Note: the PDK is modified. The flow below ran on ASAP7 with modified .lib files, in which the cells' delays, pin capacitances and power were randomly rescaled. The results are therefore not those of the original ASAP7. The other PDK files (.lef, .gds, wire RC) are unchanged.

**src/rtl/harp_pkg.sv**
```systemverilog
// Shared widths, the event record and the round-robin picker for the laser-harp voice scheduler.
// Pure declarations: no latency, no backpressure.
package harp_pkg;

    localparam int NUM_STRINGS_DFLT = 8;
    localparam int NUM_VOICES_DFLT  = 4;
    localparam int SW               = $clog2(NUM_STRINGS_DFLT);
    localparam int VW               = $clog2(NUM_VOICES_DFLT);

    // Upper bound on beams the round-robin picker can scan.
    localparam int MAX_STRINGS      = 32;
    localparam int MAX_SW           = $clog2(MAX_STRINGS);

    typedef struct packed {
        logic          on;
        logic [SW-1:0] str;
        logic [VW-1:0] voice;
    } evt_t;

    // First set bit of req at or above ptr, wrapping at n (n need not be a power of two).
    function automatic int unsigned rr_first(input logic [MAX_STRINGS-1:0] req,
                                             input int unsigned            ptr,
                                             input int unsigned            n);
        int unsigned idx;
        logic        found;
        rr_first = 0;
        found    = 1'b0;
        for (int unsigned k = 0; k < MAX_STRINGS; k++) begin
            idx = ptr + k;
            if (idx >= n) begin
                idx = idx - n;
            end
            if ((k < n) && !found && req[idx[MAX_SW-1:0]]) begin
                found    = 1'b1;
                rr_first = idx;
            end
        end
    endfunction

endpackage

```
**src/rtl/beam_debounce.sv**
```systemverilog
// One beam: 2-flop synchroniser, stable-count debounce and break/release pulses.
// Latency 2 + DEBOUNCE_CYCLES cycles from raw edge to o_state change; no backpressure.
module beam_debounce #(
    parameter int DEBOUNCE_CYCLES = 50000
) (
    input  logic clk,
    input  logic reset_n,
    input  logic i_beam_n,
    output logic o_state,
    output logic o_break,
    output logic o_release
);

    localparam int            CW       = (DEBOUNCE_CYCLES > 1) ? $clog2(DEBOUNCE_CYCLES) : 1;
    localparam logic [CW-1:0] CNT_LAST = CW'(DEBOUNCE_CYCLES - 1);

    logic          r_sync1;
    logic          r_sync2;
    logic          r_state;
    logic [CW-1:0] r_cnt;

    logic          w_differ;
    logic          w_toggle;

    // Beam is active-low at the photodiode; state is 1 while broken.
    assign w_differ = (~r_sync2) != r_state;
    assign w_toggle = w_differ && (r_cnt == CNT_LAST);

    always_ff @(posedge clk) begin
        if (!reset_n) begin
            r_sync1 <= 1'b1;
            r_sync2 <= 1'b1;
            r_state <= 1'b0;
            r_cnt   <= '0;
        end else begin
            r_sync1 <= i_beam_n;
            r_sync2 <= r_sync1;
            if (w_toggle) begin
                r_state <= ~r_state;
                r_cnt   <= '0;
            end else if (w_differ) begin
                r_cnt   <= r_cnt + CW'(1);
            end else begin
                r_cnt   <= '0;
            end
        end
    end

    assign o_state   = r_state;
    assign o_break   = w_toggle & ~r_state;
    assign o_release = w_toggle &  r_state;

endmodule

```
**src/rtl/harp_voice_scheduler.sv**
```systemverilog
// Turns debounced beam edges into note-on/off events with voice allocation and round-robin arbitration.
// Grant 1 cycle after a debounced edge; event held until evt_ready, next grant the cycle after acceptance.
module harp_voice_scheduler
    import harp_pkg::*;
#(
    parameter int NUM_STRINGS     = NUM_STRINGS_DFLT,
    parameter int NUM_VOICES      = NUM_VOICES_DFLT,
    parameter int DEBOUNCE_CYCLES = 50000
) (
    input  logic                   clk,
    input  logic                   reset_n,
    input  logic [NUM_STRINGS-1:0] beam_n,
    output logic                   evt_valid,
    input  logic                   evt_ready,
    output logic                   evt_on,
    output logic [SW-1:0]          evt_string,
    output logic [VW-1:0]          evt_voice,
    output logic [NUM_VOICES-1:0]  voice_active,
    output logic [NUM_STRINGS-1:0] string_state
);

    logic [NUM_STRINGS-1:0] w_state;
    logic [NUM_STRINGS-1:0] w_break;
    logic [NUM_STRINGS-1:0] w_release;

    for (genvar g = 0; g < NUM_STRINGS; g++) begin : g_beam
        beam_debounce #(
            .DEBOUNCE_CYCLES (DEBOUNCE_CYCLES)
        ) u_beam (
            .clk       (clk),
            .reset_n   (reset_n),
            .i_beam_n  (beam_n[g]),
            .o_state   (w_state[g]),
            .o_break   (w_break[g]),
            .o_release (w_release[g])
        );
    end

    logic [NUM_STRINGS-1:0] r_pend_on;
    logic [NUM_STRINGS-1:0] r_pend_off;
    logic [NUM_VOICES-1:0]  r_voice_act;
    logic [SW-1:0]          r_voice_str [NUM_VOICES];
    logic [SW-1:0]          r_rr_ptr;
    logic                   r_evt_vld;
    evt_t                   r_evt;

    logic                   w_any_free;
    logic [NUM_STRINGS-1:0] w_elig;
    logic [MAX_STRINGS-1:0] w_req;
    logic                   w_do_grant;
    logic [SW-1:0]          w_gnt_idx;
    logic                   w_gnt_off;
    logic [VW-1:0]          w_free_v;
    logic [VW-1:0]          w_off_v;
    logic [SW-1:0]          w_rr_nxt;
    logic [NUM_STRINGS-1:0] w_pend_on_nxt;
    logic [NUM_STRINGS-1:0] w_pend_off_nxt;

    assign w_any_free = ~&r_voice_act;
    assign w_elig     = r_pend_off | (r_pend_on & {NUM_STRINGS{w_any_free}});
    assign w_do_grant = !r_evt_vld && (|w_elig);
    assign w_gnt_idx  = SW'(rr_first(w_req, 32'(r_rr_ptr), NUM_STRINGS));
    // A pending release always beats a pending pluck on the same string.
    assign w_gnt_off  = r_pend_off[w_gnt_idx];
    assign w_rr_nxt   = (w_gnt_idx == SW'(NUM_STRINGS - 1)) ? '0 : w_gnt_idx + SW'(1);

    always_comb begin
        w_req                    = '0;
        w_req[NUM_STRINGS-1:0]   = w_elig;
    end

    always_comb begin
        w_free_v = '0;
        w_off_v  = '0;
        for (int v = NUM_VOICES - 1; v >= 0; v--) begin
            if (!r_voice_act[v]) begin
                w_free_v = VW'(v);
            end
            if (r_voice_act[v] && (r_voice_str[v] == w_gnt_idx)) begin
                w_off_v = VW'(v);
            end
        end
    end

    // Grant clears first so a same-cycle edge re-arms the flag; a release
    // against a still-pending pluck cancels it rather than queueing a note-off.
    always_comb begin
        w_pend_on_nxt  = r_pend_on;
        w_pend_off_nxt = r_pend_off;
        if (w_do_grant) begin
            if (w_gnt_off) begin
                w_pend_off_nxt[w_gnt_idx] = 1'b0;
            end else begin
                w_pend_on_nxt[w_gnt_idx]  = 1'b0;
            end
        end
        for (int i = 0; i < NUM_STRINGS; i++) begin
            if (w_break[i]) begin
                w_pend_on_nxt[i] = 1'b1;
            end
            if (w_release[i]) begin
                if (w_pend_on_nxt[i]) begin
                    w_pend_on_nxt[i]  = 1'b0;
                end else begin
                    w_pend_off_nxt[i] = 1'b1;
                end
            end
        end
    end

    always_ff @(posedge clk) begin
        if (!reset_n) begin
            r_pend_on   <= '0;
            r_pend_off  <= '0;
            r_voice_act <= '0;
            for (int v = 0; v < NUM_VOICES; v++) begin
                r_voice_str[v] <= '0;
            end
            r_rr_ptr    <= '0;
            r_evt_vld   <= 1'b0;
            r_evt       <= '0;
        end else begin
            r_pend_on  <= w_pend_on_nxt;
            r_pend_off <= w_pend_off_nxt;
            if (w_do_grant) begin
                r_evt_vld  <= 1'b1;
                r_evt.on   <= !w_gnt_off;
                r_evt.str  <= w_gnt_idx;
                r_rr_ptr   <= w_rr_nxt;
                if (w_gnt_off) begin
                    r_evt.voice            <= w_off_v;
                    r_voice_act[w_off_v]   <= 1'b0;
                end else begin
                    r_evt.voice            <= w_free_v;
                    r_voice_act[w_free_v]  <= 1'b1;
                    r_voice_str[w_free_v]  <= w_gnt_idx;
                end
            end else if (r_evt_vld && evt_ready) begin
                r_evt_vld <= 1'b0;
            end
        end
    end

    assign evt_valid    = r_evt_vld;
    assign evt_on       = r_evt.on;
    assign evt_string   = r_evt.str;
    assign evt_voice    = r_evt.voice;
    assign voice_active = r_voice_act;
    assign string_state = w_state;

endmodule

```
**config.mk**
```make
export PLATFORM = asap7
export DESIGN_NAME = harp_voice_scheduler
export DESIGN_NICKNAME = d
export VERILOG_FILES = /design/src/rtl/harp_pkg.sv /design/src/rtl/beam_debounce.sv /design/src/rtl/harp_voice_scheduler.sv
export SDC_FILE = /design/constraint.sdc
export NUM_CORES = 1
export LEC_CHECK = 0
export BUFFER_PORTS_ARGS = -buffer_cell BUFx2_ASAP7_75t_R
export CORE_MARGIN = 1
export CORE_UTILIZATION = 31
export CORNER = TC
export CTS_CLUSTER_SIZE = 8
export DETAILED_ROUTE_END_ITERATION = 16
export PLACE_DENSITY = 0.55
export SYNTH_ARGS = -nofsm -noshare
export SYNTH_HDL_FRONTEND = slang
export SYNTH_SLANG_ARGS = --single-unit
export TC_NLDM_LIB_FILES = /design/modified/asap7sc7p5t_AO_RVT_TT_nldm_211120.lib /design/modified/asap7sc7p5t_INVBUF_RVT_TT_nldm_220122.lib /design/modified/asap7sc7p5t_OA_RVT_TT_nldm_211120.lib /design/modified/asap7sc7p5t_SIMPLE_RVT_TT_nldm_211120.lib /design/modified/asap7sc7p5t_SEQ_RVT_TT_nldm_220123.lib
export TNS_END_PERCENT = 20
```
**constraint.sdc**
```tcl
# times in ps, capacitances in fF
create_clock -name clk -period 1710 [get_ports clk]
set_clock_uncertainty 5 [all_clocks]
set_input_delay 342 -clock clk [delete_from_list [all_inputs] [get_ports clk]]
set_output_delay 342 -clock clk [all_outputs]
set_load 2 [all_outputs]
```
**asap7_excerpts/config.mk**
```make
# From asap7/config.mk (excerpt)
# The design's config.mk overrides what is set with ?=.
export DONT_USE_CELLS          = *x1p*_ASAP7* *xp*_ASAP7*
export DONT_USE_CELLS          += SDF* ICG*
export MIN_ROUTING_LAYER       ?= M2
export MIN_CLK_ROUTING_LAYER   ?= M4
export MAX_ROUTING_LAYER       ?= M7
```
**asap7_excerpts/tech.lef**
```lef
# From asap7/lef/asap7_tech_1x_201209.lef (excerpt)
LAYER M2
  TYPE ROUTING ;
  DIRECTION HORIZONTAL ;
  WIDTH 0.018 ;
  PITCH 0.045 0.036 ;
END M2
LAYER M3
  TYPE ROUTING ;
  DIRECTION VERTICAL ;
  PITCH 0.036 ;
  WIDTH 0.018 ;
END M3
LAYER M4
  TYPE ROUTING ;
  DIRECTION HORIZONTAL ;
  PITCH 0.048 ;
  WIDTH 0.024 ;
END M4
LAYER M5
  TYPE ROUTING ;
  DIRECTION VERTICAL ;
  PITCH 0.048 ;
  WIDTH 0.024 ;
END M5
LAYER M6
  TYPE ROUTING ;
  DIRECTION HORIZONTAL ;
  PITCH 0.064 ;
  WIDTH 0.032 ;
END M6
LAYER M7
  TYPE ROUTING ;
  DIRECTION VERTICAL ;
  PITCH 0.064 ;
  WIDTH 0.032 ;
  TYPE ROUTING ;
  DIRECTION VERTICAL ;
END M7
# From asap7/lef/asap7sc7p5t_28_R_1x_220121a.lef (excerpt)
SITE asap7sc7p5t
  CLASS CORE ;
  SIZE 0.054 BY 0.270 ;
END asap7sc7p5t
```
**asap7_excerpts/setRC.tcl**
```tcl
# From asap7/setRC.tcl (excerpt)
# Resistance in kohm and capacitance in fF, per um of wire. Final timing uses extracted values instead.
set_layer_rc -layer M2 -resistance 4.62311E-02 -capacitance 1.84542E-01
set_layer_rc -layer M3 -resistance 3.63251E-02 -capacitance 1.53955E-01
set_layer_rc -layer M4 -resistance 2.03083E-02 -capacitance 1.89434E-01
set_layer_rc -layer M5 -resistance 1.93005E-02 -capacitance 1.71593E-01
set_layer_rc -layer M6 -resistance 1.18619E-02 -capacitance 1.76146E-01
set_layer_rc -layer M7 -resistance 1.25311E-02 -capacitance 1.47030E-01
set_wire_rc -signal -resistance 3.23151E-02 -capacitance 1.73323E-01
set_wire_rc -clock -resistance 5.13971E-02 -capacitance 1.44549E-01
```
**asap7_excerpts/modified/cells.lib**
```liberty
/* Modified .lib (not the original ASAP7 values) */
/* Excerpt of the modified library that the flow read. Cells: for some kinds of gate, the type with
   the most total area after synthesis of the first run. It also covers part of the worst setup path
   after layout of the first run. Some of that path's arcs have their delay table, with only the
   index points near the path's slews and loads. Where several tables fit an arc's edges, the
   slowest sets its delay; tables that set no delay on this path are left out. Further tables are
   examples, with their first few index points only. Units and nominal conditions, the same in each
   file, are given once. Other cells, attributes and tables are omitted. */
/* /design/modified/asap7sc7p5t_AO_RVT_TT_nldm_211120.lib (modified) */
library (asap7sc7p5t_AO_RVT_TT_nldm_211120) {
  delay_model : table_lookup;
  capacitive_load_unit (1,ff);
  leakage_power_unit : "1pW";
  time_unit : "1ps";
  voltage_unit : "1V";
  nom_voltage : 0.7;
  lu_table_template (delay_template_7x7_x1) {
    variable_1 : input_net_transition;
    variable_2 : total_output_net_capacitance;
  }
  cell (AO22x2_ASAP7_75t_R) {
    area : 0.1458;
    pin (Y) {
      direction : output;
      function : "(A1 * A2) + (B1 * B2)";
      timing () {
        related_pin : "B1";
        timing_sense : positive_unate;
        timing_type : combinational;
        when : "(!A1 * A2 * B2)";
        cell_fall (delay_template_7x7_x1) {
          index_1 ("80, 160");
          index_2 ("5.76, 11.52, 23.04, 46.08");
          values ( \
            "95.3299, 112.682, 144.842, 208.026", \
            "119.319, 136.768, 169.215, 232.641" \
          );
        }
      }
    }
    pin (A1) {
      direction : input;
      capacitance : 0.469378;
    }
    pin (A2) {
      direction : input;
      capacitance : 0.513984;
    }
    pin (B1) {
      direction : input;
      capacitance : 0.50242;
    }
    pin (B2) {
      direction : input;
      capacitance : 0.5381;
    }
  }
  cell (AOI211x1_ASAP7_75t_R) {
    area : 0.17496;
    leakage_power () {
      value : 66.503;
    }
    pin (Y) {
      direction : output;
      function : "(!A1 * !B * !C) + (!A2 * !B * !C)";
    }
    pin (A1) {
      direction : input;
      capacitance : 0.755644;
    }
    pin (A2) {
      direction : input;
      capacitance : 0.832653;
    }
    pin (B) {
      direction : input;
      capacitance : 0.810218;
    }
    pin (C) {
      direction : input;
      capacitance : 0.887055;
    }
  }
}
/* /design/modified/asap7sc7p5t_INVBUF_RVT_TT_nldm_220122.lib (modified) */
library (asap7sc7p5t_INVBUF_RVT_TT_nldm_211120) {
  lu_table_template (delay_template_7x7_x1) {
    variable_1 : input_net_transition;
    variable_2 : total_output_net_capacitance;
  }
  cell (BUFx2_ASAP7_75t_R) {
    area : 0.0729;
    leakage_power () {
      value : 125.512;
    }
    pin (Y) {
      direction : output;
      function : "A";
      timing () {
        related_pin : "A";
        timing_sense : positive_unate;
        timing_type : combinational;
        cell_rise (delay_template_7x7_x1) {
          index_1 ("5, 10, 20");
          index_2 ("1.44, 2.88");
          values ( \
            "16.4535, 19.6749", \
            "18.1807, 21.3344", \
            "21.3194, 24.4944" \
          );
        }
      }
    }
    pin (A) {
      direction : input;
      capacitance : 0.614421;
    }
  }
  cell (INVx1_ASAP7_75t_R) {
    area : 0.04374;
    leakage_power () {
      value : 46.5545;
    }
    pin (Y) {
      direction : output;
      function : "!A";
      timing () {
        related_pin : "A";
        timing_sense : negative_unate;
        timing_type : combinational;
        cell_rise (delay_template_7x7_x1) {
          index_1 ("5, 10");
          index_2 ("0.72, 1.44");
          values ( \
            "9.18651, 13.0889", \
            "11.5701, 15.4491" \
          );
        }
      }
    }
    pin (A) {
      direction : input;
      capacitance : 0.793508;
    }
  }
}
/* /design/modified/asap7sc7p5t_OA_RVT_TT_nldm_211120.lib (modified) */
library (asap7sc7p5t_OA_RVT_TT_nldm_211120) {
  lu_table_template (delay_template_7x7_x1) {
    variable_1 : input_net_transition;
    variable_2 : total_output_net_capacitance;
  }
  cell (OA33x2_ASAP7_75t_R) {
    area : 0.1458;
    pin (Y) {
      direction : output;
      function : "(A1 * B1) + (A1 * B2) + (A1 * B3) + (A2 * B1) + (A2 * B2) + (A2 * B3) + (A3 * B1) + (A3 * B2) + (A3 * B3)";
      timing () {
        related_pin : "A2";
        timing_sense : positive_unate;
        timing_type : combinational;
        when : "(!A1 * !A3 * B1 * B2 * !B3)";
        cell_fall (delay_template_7x7_x1) {
          index_1 ("160, 320");
          index_2 ("1.44, 2.88");
          values ( \
            "79.2516, 84.5576", \
            "102.274, 108.147" \
          );
        }
      }
    }
    pin (A1) {
      direction : input;
      capacitance : 0.448705;
    }
    pin (A2) {
      direction : input;
      capacitance : 0.422672;
    }
    pin (A3) {
      direction : input;
      capacitance : 0.478884;
    }
    pin (B1) {
      direction : input;
      capacitance : 0.47751;
    }
    pin (B2) {
      direction : input;
      capacitance : 0.460645;
    }
    pin (B3) {
      direction : input;
      capacitance : 0.509009;
    }
  }
  cell (OAI21x1_ASAP7_75t_R) {
    area : 0.11664;
    leakage_power () {
      value : 103.663;
    }
    pin (Y) {
      direction : output;
      function : "(!A1 * !A2) + (!B)";
    }
    pin (A1) {
      direction : input;
      capacitance : 0.967788;
    }
    pin (A2) {
      direction : input;
      capacitance : 0.828672;
    }
    pin (B) {
      direction : input;
      capacitance : 1.0881;
    }
  }
}
/* /design/modified/asap7sc7p5t_SIMPLE_RVT_TT_nldm_211120.lib (modified) */
library (asap7sc7p5t_SIMPLE_RVT_TT_nldm_211120) {
  lu_table_template (delay_template_7x7_x1) {
    variable_1 : input_net_transition;
    variable_2 : total_output_net_capacitance;
  }
  power_lut_template (power_template_7x7_x1) {
    variable_1 : input_transition_time;
    variable_2 : total_output_net_capacitance;
  }
  cell (AND3x1_ASAP7_75t_R) {
    area : 0.08748;
    leakage_power () {
      value : 67.5092;
    }
    pin (Y) {
      direction : output;
      function : "(A * B * C)";
      timing () {
        related_pin : "A";
        timing_sense : positive_unate;
        timing_type : combinational;
        cell_fall (delay_template_7x7_x1) {
          index_1 ("10, 20, 40");
          index_2 ("1.44, 2.88, 5.76");
          values ( \
            "22.6771, 28.7198, 40.4109", \
            "26.8176, 32.8847, 44.5554", \
            "32.6552, 38.8783, 50.6451" \
          );
        }
      }
      internal_power () {
        related_pin : "C";
        rise_power (power_template_7x7_x1) {
          index_1 ("5, 10, 20");
          index_2 ("0.72, 1.44, 2.88");
          values ( \
            "0.127879, 0.133458, 0.139453", \
            "0.123674, 0.128997, 0.135028", \
            "0.117475, 0.122304, 0.1253" \
          );
        }
      }
    }
    pin (A) {
      direction : input;
      capacitance : 0.660526;
    }
    pin (B) {
      direction : input;
      capacitance : 0.619377;
    }
    pin (C) {
      direction : input;
      capacitance : 0.618565;
    }
  }
  cell (NAND2x1_ASAP7_75t_R) {
    area : 0.08748;
    leakage_power () {
      value : 75.7255;
    }
    pin (Y) {
      direction : output;
      function : "(!A) + (!B)";
      internal_power () {
        related_pin : "B";
        rise_power (power_template_7x7_x1) {
          index_1 ("5, 10");
          index_2 ("0.72, 1.44");
          values ( \
            "0.317988, 0.330637", \
            "0.305478, 0.315388" \
          );
        }
      }
    }
    pin (A) {
      direction : input;
      capacitance : 0.861459;
    }
    pin (B) {
      direction : input;
      capacitance : 0.861588;
    }
  }
  cell (NAND3x1_ASAP7_75t_R) {
    area : 0.16038;
    pin (Y) {
      direction : output;
      function : "(!A) + (!B) + (!C)";
      timing () {
        related_pin : "B";
        timing_sense : negative_unate;
        timing_type : combinational;
        cell_rise (delay_template_7x7_x1) {
          index_1 ("20, 40, 80");
          index_2 ("2.88, 5.76");
          values ( \
            "29.3652, 42.1769", \
            "37.6508, 50.5313", \
            "51.4309, 67.0508" \
          );
        }
      }
    }
    pin (A) {
      direction : input;
      capacitance : 1.12541;
    }
    pin (B) {
      direction : input;
      capacitance : 1.09649;
    }
    pin (C) {
      direction : input;
      capacitance : 1.05096;
    }
  }
  cell (NOR3x1_ASAP7_75t_R) {
    area : 0.16038;
    leakage_power () {
      value : 67.4539;
    }
    pin (Y) {
      direction : output;
      function : "(!A * !B * !C)";
      timing () {
        related_pin : "A";
        timing_sense : negative_unate;
        timing_type : combinational;
        cell_rise (delay_template_7x7_x1) {
          index_1 ("5, 10");
          index_2 ("0.72, 1.44, 2.88");
          values ( \
            "15.3944, 20.4138, 30.1639", \
            "17.657, 22.8156, 32.4932" \
          );
        }
      }
    }
    pin (A) {
      direction : input;
      capacitance : 1.36847;
    }
    pin (B) {
      direction : input;
      capacitance : 1.32934;
    }
    pin (C) {
      direction : input;
      capacitance : 1.28461;
    }
  }
  cell (OR3x1_ASAP7_75t_R) {
    area : 0.08748;
    leakage_power () {
      value : 84.9564;
    }
    pin (Y) {
      direction : output;
      function : "(A) + (B) + (C)";
    }
    pin (A) {
      direction : input;
      capacitance : 0.514613;
    }
    pin (B) {
      direction : input;
      capacitance : 0.481164;
    }
    pin (C) {
      direction : input;
      capacitance : 0.481413;
    }
  }
  cell (OR4x1_ASAP7_75t_R) {
    area : 0.10206;
    pin (Y) {
      direction : output;
      function : "(A) + (B) + (C) + (D)";
      timing () {
        related_pin : "D";
        timing_sense : positive_unate;
        timing_type : combinational;
        cell_fall (delay_template_7x7_x1) {
          index_1 ("80, 160");
          index_2 ("0.72, 1.44");
          values ( \
            "46.901, 51.0115", \
            "53.6983, 58.0513" \
          );
        }
      }
    }
    pin (A) {
      direction : input;
      capacitance : 0.518672;
    }
    pin (B) {
      direction : input;
      capacitance : 0.480114;
    }
    pin (C) {
      direction : input;
      capacitance : 0.476566;
    }
    pin (D) {
      direction : input;
      capacitance : 0.493492;
    }
  }
  cell (XNOR2x2_ASAP7_75t_R) {
    area : 0.16038;
    leakage_power () {
      value : 163.211;
    }
    pin (Y) {
      direction : output;
      function : "(A * B) + (!A * !B)";
      timing () {
        related_pin : "A";
        timing_sense : positive_unate;
        timing_type : combinational;
        when : "B";
        cell_rise (delay_template_7x7_x1) {
          index_1 ("5, 10, 20");
          index_2 ("1.44, 2.88, 5.76");
          values ( \
            "32.3989, 37.8667, 47.2567", \
            "34.1072, 39.5743, 48.9661", \
            "37.4333, 42.8823, 52.2392" \
          );
        }
      }
    }
    pin (A) {
      direction : input;
      capacitance : 0.962928;
    }
    pin (B) {
      direction : input;
      capacitance : 0.930945;
    }
  }
}
/* /design/modified/asap7sc7p5t_SEQ_RVT_TT_nldm_220123.lib (modified) */
library (asap7sc7p5t_SEQ_RVT_TT_nldm_220123) {
  lu_table_template (delay_template_7x7) {
    variable_1 : input_net_transition;
    variable_2 : total_output_net_capacitance;
  }
  power_lut_template (passive_power_template_7x1) {
    variable_1 : input_transition_time;
  }
  cell (DFFHQNx1_ASAP7_75t_R) {
    area : 0.2916;
    leakage_power () {
      value : 110.274;
    }
    pin (QN) {
      direction : output;
      function : "IQN";
      timing () {
        related_pin : "CLK";
        timing_sense : non_unate;
        timing_type : rising_edge;
        cell_rise (delay_template_7x7) {
          index_1 ("10, 20");
          index_2 ("5.76, 11.52");
          values ( \
            "103.88, 136.732", \
            "108.411, 141.263" \
          );
        }
      }
    }
    pin (CLK) {
      direction : input;
      capacitance : 0.450999;
      internal_power () {
        when : "(!D * !QN)";
        fall_power (passive_power_template_7x1) {
          index_1 ("5, 10");
          values ( \
            "0.717296, 0.713006" \
          );
        }
      }
    }
    pin (D) {
      direction : input;
      capacitance : 0.530881;
    }
    ff (IQN,IQNN) {
      clocked_on : "CLK";
      next_state : "!D";
    }
  }
}
```
Results with the modified .lib:
# Cells and area after synthesis of the first run, for the excerpt's cell types

Instances and area:

| cell type                     | count | area (µm²) |
|---|---|---|
| DFFHQNx1                      | 194   | 56.570 |
| AND3x1                        | 138   | 12.072 |
| NAND2x1                       | 122   | 10.673 |
| OR3x1                         | 106   | 9.273 |
| XNOR2x2                       | 34    | 5.453 |
| AOI211x1                      | 24    | 4.199 |
| BUFx2                         | 52    | 3.791 |
| INVx1                         | 80    | 3.499 |
| OAI21x1                       | 29    | 3.383 |
| OR4x1                         | 19    | 1.939 |
| NOR3x1                        | 8     | 1.283 |
| OA33x2                        | 7     | 1.021 |
| NAND3x1                       | 6     | 0.962 |
| AO22x2                        | 1     | 0.146 |
| types not in the excerpt (25) | 294   | 32.266 |
| total                         | 1114  | 146.529 |

# Worst setup path after layout of the first run, arc by arc

With extracted wires. A load is pins plus wire; the timer also models wire resistance, so a delay can differ from the table's value at that load.

Path kind: register -> register
Launch clock arrival: 83.9 ps

Arcs:

| cell type | timing arc | edge in and out | wire delay to the input (ps) | slew at the input (ps) | load (fF) | cell delay (ps) | arrival at the output (ps) |
|---|---|---|---|---|---|---|---|
| DFFHQNx1  | CLK->QN    | rise->rise      | 0.0                          | 13.6                   | 7.25      | 113.8           | 197.6 |
| OR4x1     | C->Y       | rise->rise      | 0.3                          | 104.9                  | 25.31     | 121.3           | 319.3 |
| AOI211x1  | A2->Y      | rise->fall      | 9.5                          | 239.1                  | 5.37      | 172.8           | 501.6 |
| OA33x2    | A2->Y      | fall->fall      | 0.1                          | 206.0                  | 2.42      | 89.4            | 591.2 |
| AND3x1    | A->Y       | fall->fall      | 0.4                          | 27.7                   | 2.54      | 33.6            | 625.2 |
| NAND3x1   | B->Y       | fall->rise      | 0.2                          | 26.2                   | 5.65      | 43.9            | 669.4 |
| AOI211x1  | B->Y       | rise->fall      | 0.7                          | 71.8                   | 1.47      | 45.9            | 716.0 |
| AOI221x1  | C->Y       | fall->rise      | 0.1                          | 52.8                   | 8.83      | 124.0           | 840.1 |
| AND4x1    | C->Y       | rise->rise      | 1.2                          | 214.7                  | 0.89      | 65.7            | 907.1 |
| AOI211x1  | B->Y       | rise->fall      | 0.1                          | 23.9                   | 5.59      | 51.5            | 958.6 |
| AO22x2    | B1->Y      | fall->fall      | 0.7                          | 142.0                  | 14.71     | 139.5           | 1098.8 |
| OR4x1     | D->Y       | fall->fall      | 0.9                          | 101.1                  | 1.11      | 50.9            | 1150.6 |
| AO32x1    | A3->Y      | fall->fall      | 0.2                          | 18.1                   | 0.59      | 55.1            | 1205.8 |

Arrival: 1205.8 ps
Required time: 1772.9 ps
Slack: 567.1 ps

Results with the modified .lib:
==> results.json, run 1 <==
{
  "placed_area_um2": 149,
  "fp.coreArea_um2": 469,
  "clk_path_buf_depth": 2,
  "peakVddDrop_mv": 1.01,
  "rsz0062_at_grt": "no",
  "fin_crit_sh": 0.668,
  "drc_errors": 0,
  "grt_pass1_vias": 8805,
  "grt_max_degree": 52,
  "first_iter_violations": 221,
  "clk_latency_ps": 85,
  "crit_arrival_ps": 1206,
  "end_kind": "register",
  "power_density_nw_per_um2": 2110,
  "wire_per_inst_um": 2.12,
  "rr_startpoint": "voice_active[1]",
  "overflow": 0,
  "fmax_ghz": 0.875,
  "io_pins": 30,
  "seqCellArea_um2": 56.6,
  "slew_viol_final": 0,
  "use_m4": 0.0169,
  "synth_area_um2": 147,
  "drive_above_1_share": 0.247,
  "dieArea_um2": 564,
  "wl_m2_um": 1170,
  "n_antenna_cell": 0,
  "wl_m4_um": 136,
  "synthTopCellsByArea": "DFFHQNx1 (39%), AND3x1 (8.2%), NAND2x1 (7.3%)",
  "cts_root_buffer": "BUFx8",
  "gp_congestion": 0.587,
  "hp-start": "g_beam[5].u_beam.r_sync1",
  "critPathRequiredTime_ps": 1773,
  "start_util": 0.312,
  "hold_viol": 0,
  "startpoint_type": "register",
  "fill_cells": 2114,
  "synth_seq_cells": 194,
  "ys_warn_count": 1,
  "gr-max-usage-layer": "M2",
  "drv_cap": 0,
  "worst_pin_slew_ps": 240,
  "hp-class": "reg -> reg",
  "path_clk_slew_ps": 14,
  "postSynth.asyncResetShare": 0,
  "syn_inst": 1114,
  "outcome": "finished clean",
  "syn_to_final_growth_pct": 6.78,
  "synth_cell_type_count": 39,
  "mostFrequentLayoutCell": "DFFHQNx1",
  "avgSynthCellArea_um2": 0.132,
  "final_nets": 1119,
  "die_width_um": 23.7,
  "postCtsSetupBuffers": 0,
  "cts_buffers": 17,
  "max_slew_margin": 0.250,
  "grt_use_m3": 0.117,
  "portBuffers": 29,
  "ant_nets": 0,
  "cts.sinks": 194,
  "grt_pass1_wl_um": 4300,
  "gr-usage-m2": 0.135,
  "die_y_um": 23.7,
  "critPathKind": "reg -> reg",
  "cts_max_level": 4,
  "synthFlopType": "DFFHQNx1",
  "rows": 80,
  "setup_tns_ps": 0,
  "vias": 9499,
  "layout_setup_ws_ps": 567,
  "yosysTopAreaCell": "DFFHQNx1",
  "dp_hpwl_um": 1930,
  "cts_resized": 0,
  "preCtsSetupSlack_ps": 585,
  "m3_length_um": 1320,
  "routed_wirelength_um": 2720,
  "synth_nets": 1125,
  "grt_usage": 0.0591,
  "leakage_nw": 106,
  "drt_pass1_iterations": 4,
  "setup_viol": 0,
  "vias_per_cell": 7.42,
  "cts_tree": "done",
  "fin_area_um2": 156,
  "timing.critical_path.from": "voice_active[1]",
  "cp_max_fo": 30,
  "period_needed_ps": 1143,
  "cts_hold_buf": 0,
  "final_cell_mix": "DFFHQNx1 (194), AND3x1 (138), NAND2x1 (122)",
  "multiInputGateArea_um2": 82.0,
  "final_core_util": 0.334,
  "seq_area_frac_synth": 0.386,
  "synth_top_cell_area_share": 0.386
}
[report_power, final]
group | total, mW | leakage (nW) | internal, mW | switching (mW)
sequential | 0.170 | 20.4 | 0.170 | 0.000408
clock | 0.156 | 10.2 | 0.0975 | 0.0583
combinational | 0.00489 | 75.8 | 0.00211 | 0.00271
total | 0.331 | 106 | 0.269 | 0.0614
[through the flow]
step / power [mW] / hold WS (ps) / cells
final: 0.331 / 49.9 / 1281
after global routing: 0.338 / 53.4 / 1281
after floorplan: 0.179 / 56.2 / 1114
after global placement: 0.180 / 56.3 / 1249
after detailed placement: 0.180 / 57.2 / 1249
after CTS: 0.334 / 51.1 / 1281
[per-layer routing]
layer | up-vias | part of all wire
M2 | 5213 | 0.43
M4 | 71 | 0.050
M1 | 3892 | -
M7 | - | 0
M5 | 2 | 0.033
M6 | 2 | 0
M3 | 319 | 0.49
[final cells by class]
cell class,count,share of cell area
multi-input cells,782,0.524
flip-flops and latches,194,0.362
clock buffers,22,0.0414
well taps,160,0.0298
inverters,81,0.0228
repair buffers,32,0.0152
clock inverters,10,0.00513
[cells by family after synthesis]
logic type / synth area share
buffers and inverters: 0.0543
xor gates and xnor gates: 0.0580
DFF: 0.386
and+or+nand+nor: 0.349
AOI/OAI and AO/OA: 0.152
[registers in the layout (all words and copies together) (netlist names)]
signal                 cells
r_rr_ptr                   3
g_beam.u_beam.r_cnt      128
g_beam.u_beam.o_state      8
r_pend_off                 8
evt_voice                  2
r_voice_str               12
g_beam.u_beam.r_sync2      8
evt_on                     1
g_beam.u_beam.r_sync1      8
evt_valid                  1
evt_string                 3
voice_active               4
r_pend_on                  8
[worst paths after layout]
path,to,slack [ps],cells after the start
setup / recovery,r_pend_off[7],567,12
hold / removal,g_beam[5].u_beam.r_sync2,50,1
setup reg to reg,r_pend_off[7],567,12
hold reg to reg,g_beam[5].u_beam.r_sync2,50,1
[critical path, cell delays in order (launching register included)]
cell and delay (ps):
DFFHQNx1 114, OR4x1 121, AOI211x1 173, OA33x2 89, AND3x1 34, NAND3x1 44
AOI211x1 46, AOI221x1 124, AND4x1 66, AOI211x1 51, AO22x2 139, OR4x1 51
AO32x1 55
[Yosys cell counts, drive strengths merged (19+ instances only)]
library cell    n
DFFHQN        194
AOI211         24
OA21           21
OR4            19
AND3          138
OR3           106
INV            81
AO21           35
NAND2         124
AND4           28
OAI21          29
XOR2           19
BUF            57
XNOR2          34
AND2           47
OR2            52
Note: power is estimated with default switching activity, not from simulation.
==> run 2, diff against run 1 <==
--- a/config.mk
+++ b/config.mk
@@ -5,6 +5,7 @@
 export SDC_FILE = /design/constraint.sdc
 export NUM_CORES = 1
 export LEC_CHECK = 0
+export ABC_AREA = 1
 export BUFFER_PORTS_ARGS = -buffer_cell BUFx2_ASAP7_75t_R
 export CORE_MARGIN = 1
 export CORE_UTILIZATION = 31
==> constraint.sdc (replaced) <==
# times in ps, capacitances in fF
create_clock -name clk -period 1054 [get_ports clk]
set_clock_uncertainty 5 [all_clocks]
set_input_delay 210.8 -clock clk [delete_from_list [all_inputs] [get_ports clk]]
set_output_delay 210.8 -clock clk [all_outputs]
set_load 2 [all_outputs]
Results with the modified .lib:
==> results.json, run 2 <==
{
  "final_core_util": 0.336,
  "vias_per_cell": 6.56,
  "hp-class": "reg -> reg",
  "reg2reg_to": "r_voice_str[2][0]",
  "drt_pass1_iterations": 4,
  "period_needed_ps": 844,
  "syn_inst": 1243,
  "regMostFlops": "g_beam.u_beam.r_cnt",
  "cts_hold_buf": 0,
  "clk_path_buf_depth": 2,
  "synth-simple-area-share": 0.387,
  "outcome": "finished clean",
  "synth.cells.most_frequent": "INVx1 (225), NAND2x1 (204), DFFHQNx1 (194)",
  "reg_top3": "g_beam.u_beam.r_cnt (128), r_voice_str (12)",
  "vias": 9394,
  "dp_hpwl_um": 1880,
  "power_density_nw_per_um2": 3280,
  "grt_pass1_wl_um": 4130,
  "die_width_um": 24.0,
  "cts.sinks": 194,
  "setup_viol": 0,
  "rsz0062_at_grt": "no",
  "stdcell_count": 1431,
  "yosysTopAreaCell": "DFFHQNx1",
  "peakVddDrop_mv": 1.53,
  "synth_area_um2": 151,
  "hp-start": "g_beam[0].u_beam.r_sync1",
  "crit_arrival_ps": 896,
  "synth-compound-area-share": 0.124,
  "critPathKind": "reg -> reg",
  "rows": 81,
  "rrSetupSlack_ps": 210,
  "synth_fa_ha_area_frac": 0,
  "postCtsSetupBuffers": 0,
  "synth_top_cell_area_share": 0.376,
  "cts_tree": "done",
  "leakage_nw": 109,
  "synthTopCellsByArea": "DFFHQNx1 (38%), NAND2x1 (12%), OR3x1 (6.9%)",
  "fin_crit_sh": 0.801,
  "synth-xor-area-share": 0.0202,
  "synth_nets": 1254,
  "fmax_ghz": 1.18,
  "synth.most_common_cell": "INVx1",
  "wire_per_inst_um": 1.74,
  "preCtsSetupSlack_ps": 223,
  "portBuffers": 29,
  "grt_usage": 0.0535,
  "die_y_um": 24.0,
  "max_slew_margin": 0.445,
  "path_clk_slew_ps": 14,
  "mostFrequentLayoutCell": "INVx1",
  "rr_startpoint": "r_rr_ptr[1]",
  "setup_tns_ps": 0,
  "n_antenna_cell": 0,
  "fp.coreArea_um2": 481,
  "reg2regPathDepth": 17,
  "seqCellArea_um2": 56.6,
  "seq_area_frac_synth": 0.376,
  "cpPeakStageDelay_ps": 146,
  "fill_cells": 2238,
  "cpMostUsedCell": "NAND2x1",
  "critPathRequiredTime_ps": 1105,
  "first_iter_violations": 271,
  "multiInputGateArea_um2": 79.9,
  "ant_nets": 0,
  "ys_warn_count": 1,
  "worst_pin_slew_ps": 178,
  "synthFlopType": "DFFHQNx1",
  "gp_congestion": 0.566,
  "cts_max_level": 4,
  "io_pins": 30,
  "synth_cell_type_count": 35,
  "crit_chain": "INVx5, NAND2x2, AND2x4, INVx5, NAND3x1, NAND2x1, NAND2x1, NAND2x1, OR5x1, OR3x1, NAND2x1, INVx2, NAND3x2, AOI21x1, NAND3x1, OAI21x1, OAI21x1",
  "crit_path_top_delay_cell": "DFFHQNx1",
  "postSynth.asyncResetShare": 0,
  "cts_root_buffer": "BUFx8",
  "synth_comb_area_leader": "simple AND/OR/NAND/NOR gates",
  "layout_setup_ws_ps": 210,
  "path_delay_family": "simple AND/OR/NAND/NOR gates",
  "drv_cap": 0,
  "final_nets": 1267,
  "grt_pass1_vias": 8890,
  "startpoint_type": "register",
  "overflow": 0,
  "start_util": 0.313,
  "grt_max_degree": 32,
  "final_cell_mix": "INVx1 (224), NAND2x1 (204), DFFHQNx1 (194)",
  "drive_above_1_share": 0.139,
  "routed_wirelength_um": 2490,
  "placed_cells": 1399,
  "drc_errors": 0,
  "hold_depth": 1,
  "cts_resized": 0,
  "dieArea_um2": 578,
  "syn_to_final_growth_pct": 7.20,
  "cp_num_buf_inv": 3,
  "clk_latency_ps": 87,
  "synth_seq_cells": 194,
  "cp_max_fo": 11,
  "hold_end": "g_beam[0].u_beam.r_sync2",
  "hold_viol": 0,
  "largest_register_ffs": 128,
  "avgSynthCellArea_um2": 0.121,
  "slew_viol_final": 0,
  "cts_buffers": 17,
  "end_kind": "register"
}
[run 2: how the worst max path moves through the flow]
stage / start / to / depth (start not counted)
after floorplan: r_rr_ptr[0] / evt_voice[1] / 24
after CTS: r_rr_ptr[1] / r_voice_str[2][0] / 17
after global placement: r_rr_ptr[1] / r_voice_str[2][0] / 17
after global routing: r_rr_ptr[1] / r_voice_str[3][2] / 17
after detailed placement: r_rr_ptr[1] / r_voice_str[2][0] / 17
final: r_rr_ptr[1] / r_voice_str[2][0] / 17
[run 2: worst reg2reg max path, stage by stage, from the launching register on]
cell and delay [ps]:
DFFHQNx1 146, INVx5 50, NAND2x2 28, AND2x4 42, INVx5 24, NAND3x1 33, NAND2x1 20, NAND2x1 22
NAND2x1 23, OR5x1 59, OR3x1 33, NAND2x1 65, INVx2 74, NAND3x2 50, AOI21x1 52, NAND3x1 41
OAI21x1 26, OAI21x1 21
[run 2: cell families after synthesis]
kind of cell | count (synthesis)
compound gates | 170
xor+xnor | 19
buf+inv | 274
flops | 194
simple gates | 586
[run 2: final cells by class]
class | instances | area share
clock inverter | 9 | 0.00389
inverter | 235 | 0.0654
tap | 162 | 0.0293
multi-input combinational | 775 | 0.495
sequential | 194 | 0.351
timing repair buffer | 33 | 0.0153
clock buffer | 23 | 0.0402
[run 2: power by group]
group	switching (mW)	leakage (nW)	internal, mW
Clock	0.0894	9.90	0.155
Combinational	0.00477	78.7	0.00434
Sequential	0.000658	20.4	0.275
[run 2: stage by stage]
step,instance area (um^2),power [mW],hold slack [ps]
finish,161,0.530,53.9
global placement,154,0.293,56.1
floorplan,151,0.292,56.2
CTS,161,0.534,56.0
detailed placement,154,0.293,56.9
global route,161,0.540,56.8
[run 2: layer usage]
layer	share of wire	wire [um]	global-route usage
M2	0.45	1130	0.129
M3	0.49	1220	0.107
M4	0.039	98	0.0118
M5	0.019	48	0.0139
M6	0	0	0
M7	0	0	0
==> run 3, diff against run 2 <==
--- a/config.mk
+++ b/config.mk
@@ -12,7 +12,7 @@
 export CORNER = TC
 export CTS_CLUSTER_SIZE = 8
 export DETAILED_ROUTE_END_ITERATION = 16
-export PLACE_DENSITY = 0.55
+export PLACE_DENSITY = 0.56
 export SYNTH_ARGS = -nofsm -noshare
 export SYNTH_HDL_FRONTEND = slang
 export SYNTH_SLANG_ARGS = --single-unit
==> constraint.sdc (replaced) <==
# times in ps, capacitances in fF
create_clock -name clk -period 760 [get_ports clk]
set_clock_uncertainty 5 [all_clocks]
set_input_delay 152 -clock clk [delete_from_list [all_inputs] [get_ports clk]]
set_output_delay 152 -clock clk [all_outputs]
set_load 2 [all_outputs]
Results with the modified .lib:
==> results.json, run 3 (synthesis gave the netlist of run 2 again) <==
{
  "routed_wirelength_um": 2440,
  "critPathRequiredTime_ps": 815,
  "p_total_uw": 740,
  "cts_root_buffer": "BUFx8",
  "crit_chain": "INVx4, NAND2x2, AND2x4, INVx5, NAND3x1, NAND2x1, NAND2x1, NAND2x1, OR4x1, OR4x1, INVx2, OR3x2, OAI21x1, NAND3x2, AOI21x1, NAND2x2, NAND2x1, OAI21x1",
  "cts.sinks": 194,
  "rr_startpoint": "r_rr_ptr[0]",
  "cts_max_level": 4,
  "crit_path_top_delay_cell": "DFFHQNx1",
  "path_clk_slew_ps": 14,
  "final_nets": 1275,
  "vias_per_cell": 6.50,
  "placed_area_um2": 155,
  "dp_hpwl_um": 1870,
  "grt_pass1_vias": 8859,
  "clk_path_buf_depth": 2,
  "reg2reg_to": "r_voice_str[3][2]",
  "fin_crit_sh": 0.954,
  "use_m4": 0.0120,
  "setup_tns_ps": 0,
  "start_util": 0.313,
  "endpoint": "r_voice_str[3][2]",
  "timing.critical_path.from": "r_rr_ptr[0]",
  "final_cell_mix": "INVx1 (224), NAND2x1 (204), DFFHQNx1 (194)",
  "portBuffers": 29,
  "power_density_nw_per_um2": 4560,
  "slew_viol_final": 0,
  "end_kind": "register",
  "grt_max_degree": 31,
  "drc_errors": 0,
  "die_width_um": 24.0,
  "first_iter_violations": 180,
  "rsz0062_at_grt": "no",
  "largest_register_ffs": 128,
  "leakage_nw": 111,
  "regMostFlops": "g_beam.u_beam.r_cnt",
  "drv_cap": 0,
  "clk_latency_ps": 84,
  "grt_usage": 0.0529,
  "gr-usage-m2": 0.126,
  "die_y_um": 24.0,
  "fin_area_um2": 162,
  "io_pins": 30,
  "cpMostUsedCell": "NAND2x1",
  "cts_tree": "done",
  "cts_buffers": 17,
  "rows": 81,
  "hold_viol": 0,
  "peakVddDrop_mv": 2.23,
  "cp_max_fo": 13,
  "max_slew_margin": 0.484,
  "reg_top3": "g_beam.u_beam.r_cnt (128), r_voice_str (12)",
  "grt_pass1_wl_um": 4100,
  "fill_cells": 2238,
  "ant_nets": 0,
  "drt_pass1_iterations": 6,
  "hp-class": "reg -> reg",
  "outcome": "finished clean",
  "cts_hold_buf": 0,
  "startpoint_type": "register",
  "crit_arrival_ps": 780,
  "syn_to_final_growth_pct": 7.80,
  "vias": 9360,
  "reg2regPathDepth": 18,
  "grt_use_m3": 0.106,
  "worst_pin_slew_ps": 165,
  "n_antenna_cell": 0,
  "rrSetupSlack_ps": 35,
  "gp_congestion": 0.562,
  "dieArea_um2": 578,
  "mostFrequentLayoutCell": "INVx1",
  "drive_above_1_share": 0.144,
  "overflow": 0,
  "fmax_ghz": 1.38,
  "gr-max-usage-layer": "M2",
  "setup_viol": 0,
  "wire_per_inst_um": 1.70,
  "critPathKind": "reg -> reg",
  "fp.coreArea_um2": 481,
  "cpPeakStageDelay_ps": 99,
  "period_needed_ps": 725
}
-- run 3: cell count changes in the layout (fill, tap and decap cells not counted), sizes merged --
cell,previous run,this run
BUF,56,64
-- run 3: power by group --
group          internal (mW)  leakage [nW]  switching [mW]  total, mW
combinational        0.00597          80.7         0.00657     0.0126
sequential             0.382          20.4        0.000898      0.383
clock                  0.215          10.0           0.129      0.344
-- run 3: critical path: cells and delay by family, from the launching register on --
kind            cells  cell delay [ps]
compound gates      3               96
buf+inv             3               97
simple gates       12              397
flops               1               99
-- run 3: final cells by class --
cell class	instances	area, um^2	area share
Clock buffer	23	6.43	0.0396
Clock inverter	9	0.758	0.00467
Inverter	235	10.6	0.0652
Multi-Input combinational cell	775	79.9	0.493
Sequential cell	194	56.6	0.349
Tap cell	162	4.72	0.0291
Timing Repair Buffer	41	3.28	0.0202
-- run 3: worst min-delay path by stage --
stage                        startpoint                       end  slack [ps]  depth (start not counted)
6_report       g_beam[1].u_beam.r_sync1  g_beam[1].u_beam.r_sync2          52                          1
5_1_grt        g_beam[1].u_beam.r_sync1  g_beam[1].u_beam.r_sync2          55                          1
4_1_cts        g_beam[1].u_beam.r_sync1  g_beam[1].u_beam.r_sync2          54                          1
2_1_floorplan  g_beam[0].u_beam.r_sync1  g_beam[0].u_beam.r_sync2          56                          1
3_5_place_dp   g_beam[6].u_beam.r_sync1  g_beam[6].u_beam.r_sync2          57                          1
3_3_place_gp   g_beam[6].u_beam.r_sync1  g_beam[6].u_beam.r_sync2          57                          1
-- run 3: per-stage QoR --
stage               hold WS [ps]  std cells  utilization  worst slack (ps)
CTS                         53.9       1437        0.337              9.77
finish                      51.7       1439        0.338              35.2
detailed placement          57.1       1405        0.322              14.0
global route                54.5       1439        0.338             0.669
global placement            56.7       1405        0.322              18.9
floorplan                   56.2       1243            -              84.2
-- run 3: layer usage --
| metal | wire length (um) | share of wire |
|---|---|---|
| M7 | 0 | 0 |
| M6 | 0 | 0 |
| M5 | 51 | 0.021 |
| M4 | 80 | 0.033 |
| M3 | 1200 | 0.49 |
| M2 | 1110 | 0.45 |
-- run 3: timing repair --
action,4_1_cts,5_1_grt
resized for setup,0,1
setup buffers,0,2
endpoints found under the setup margin,0,35
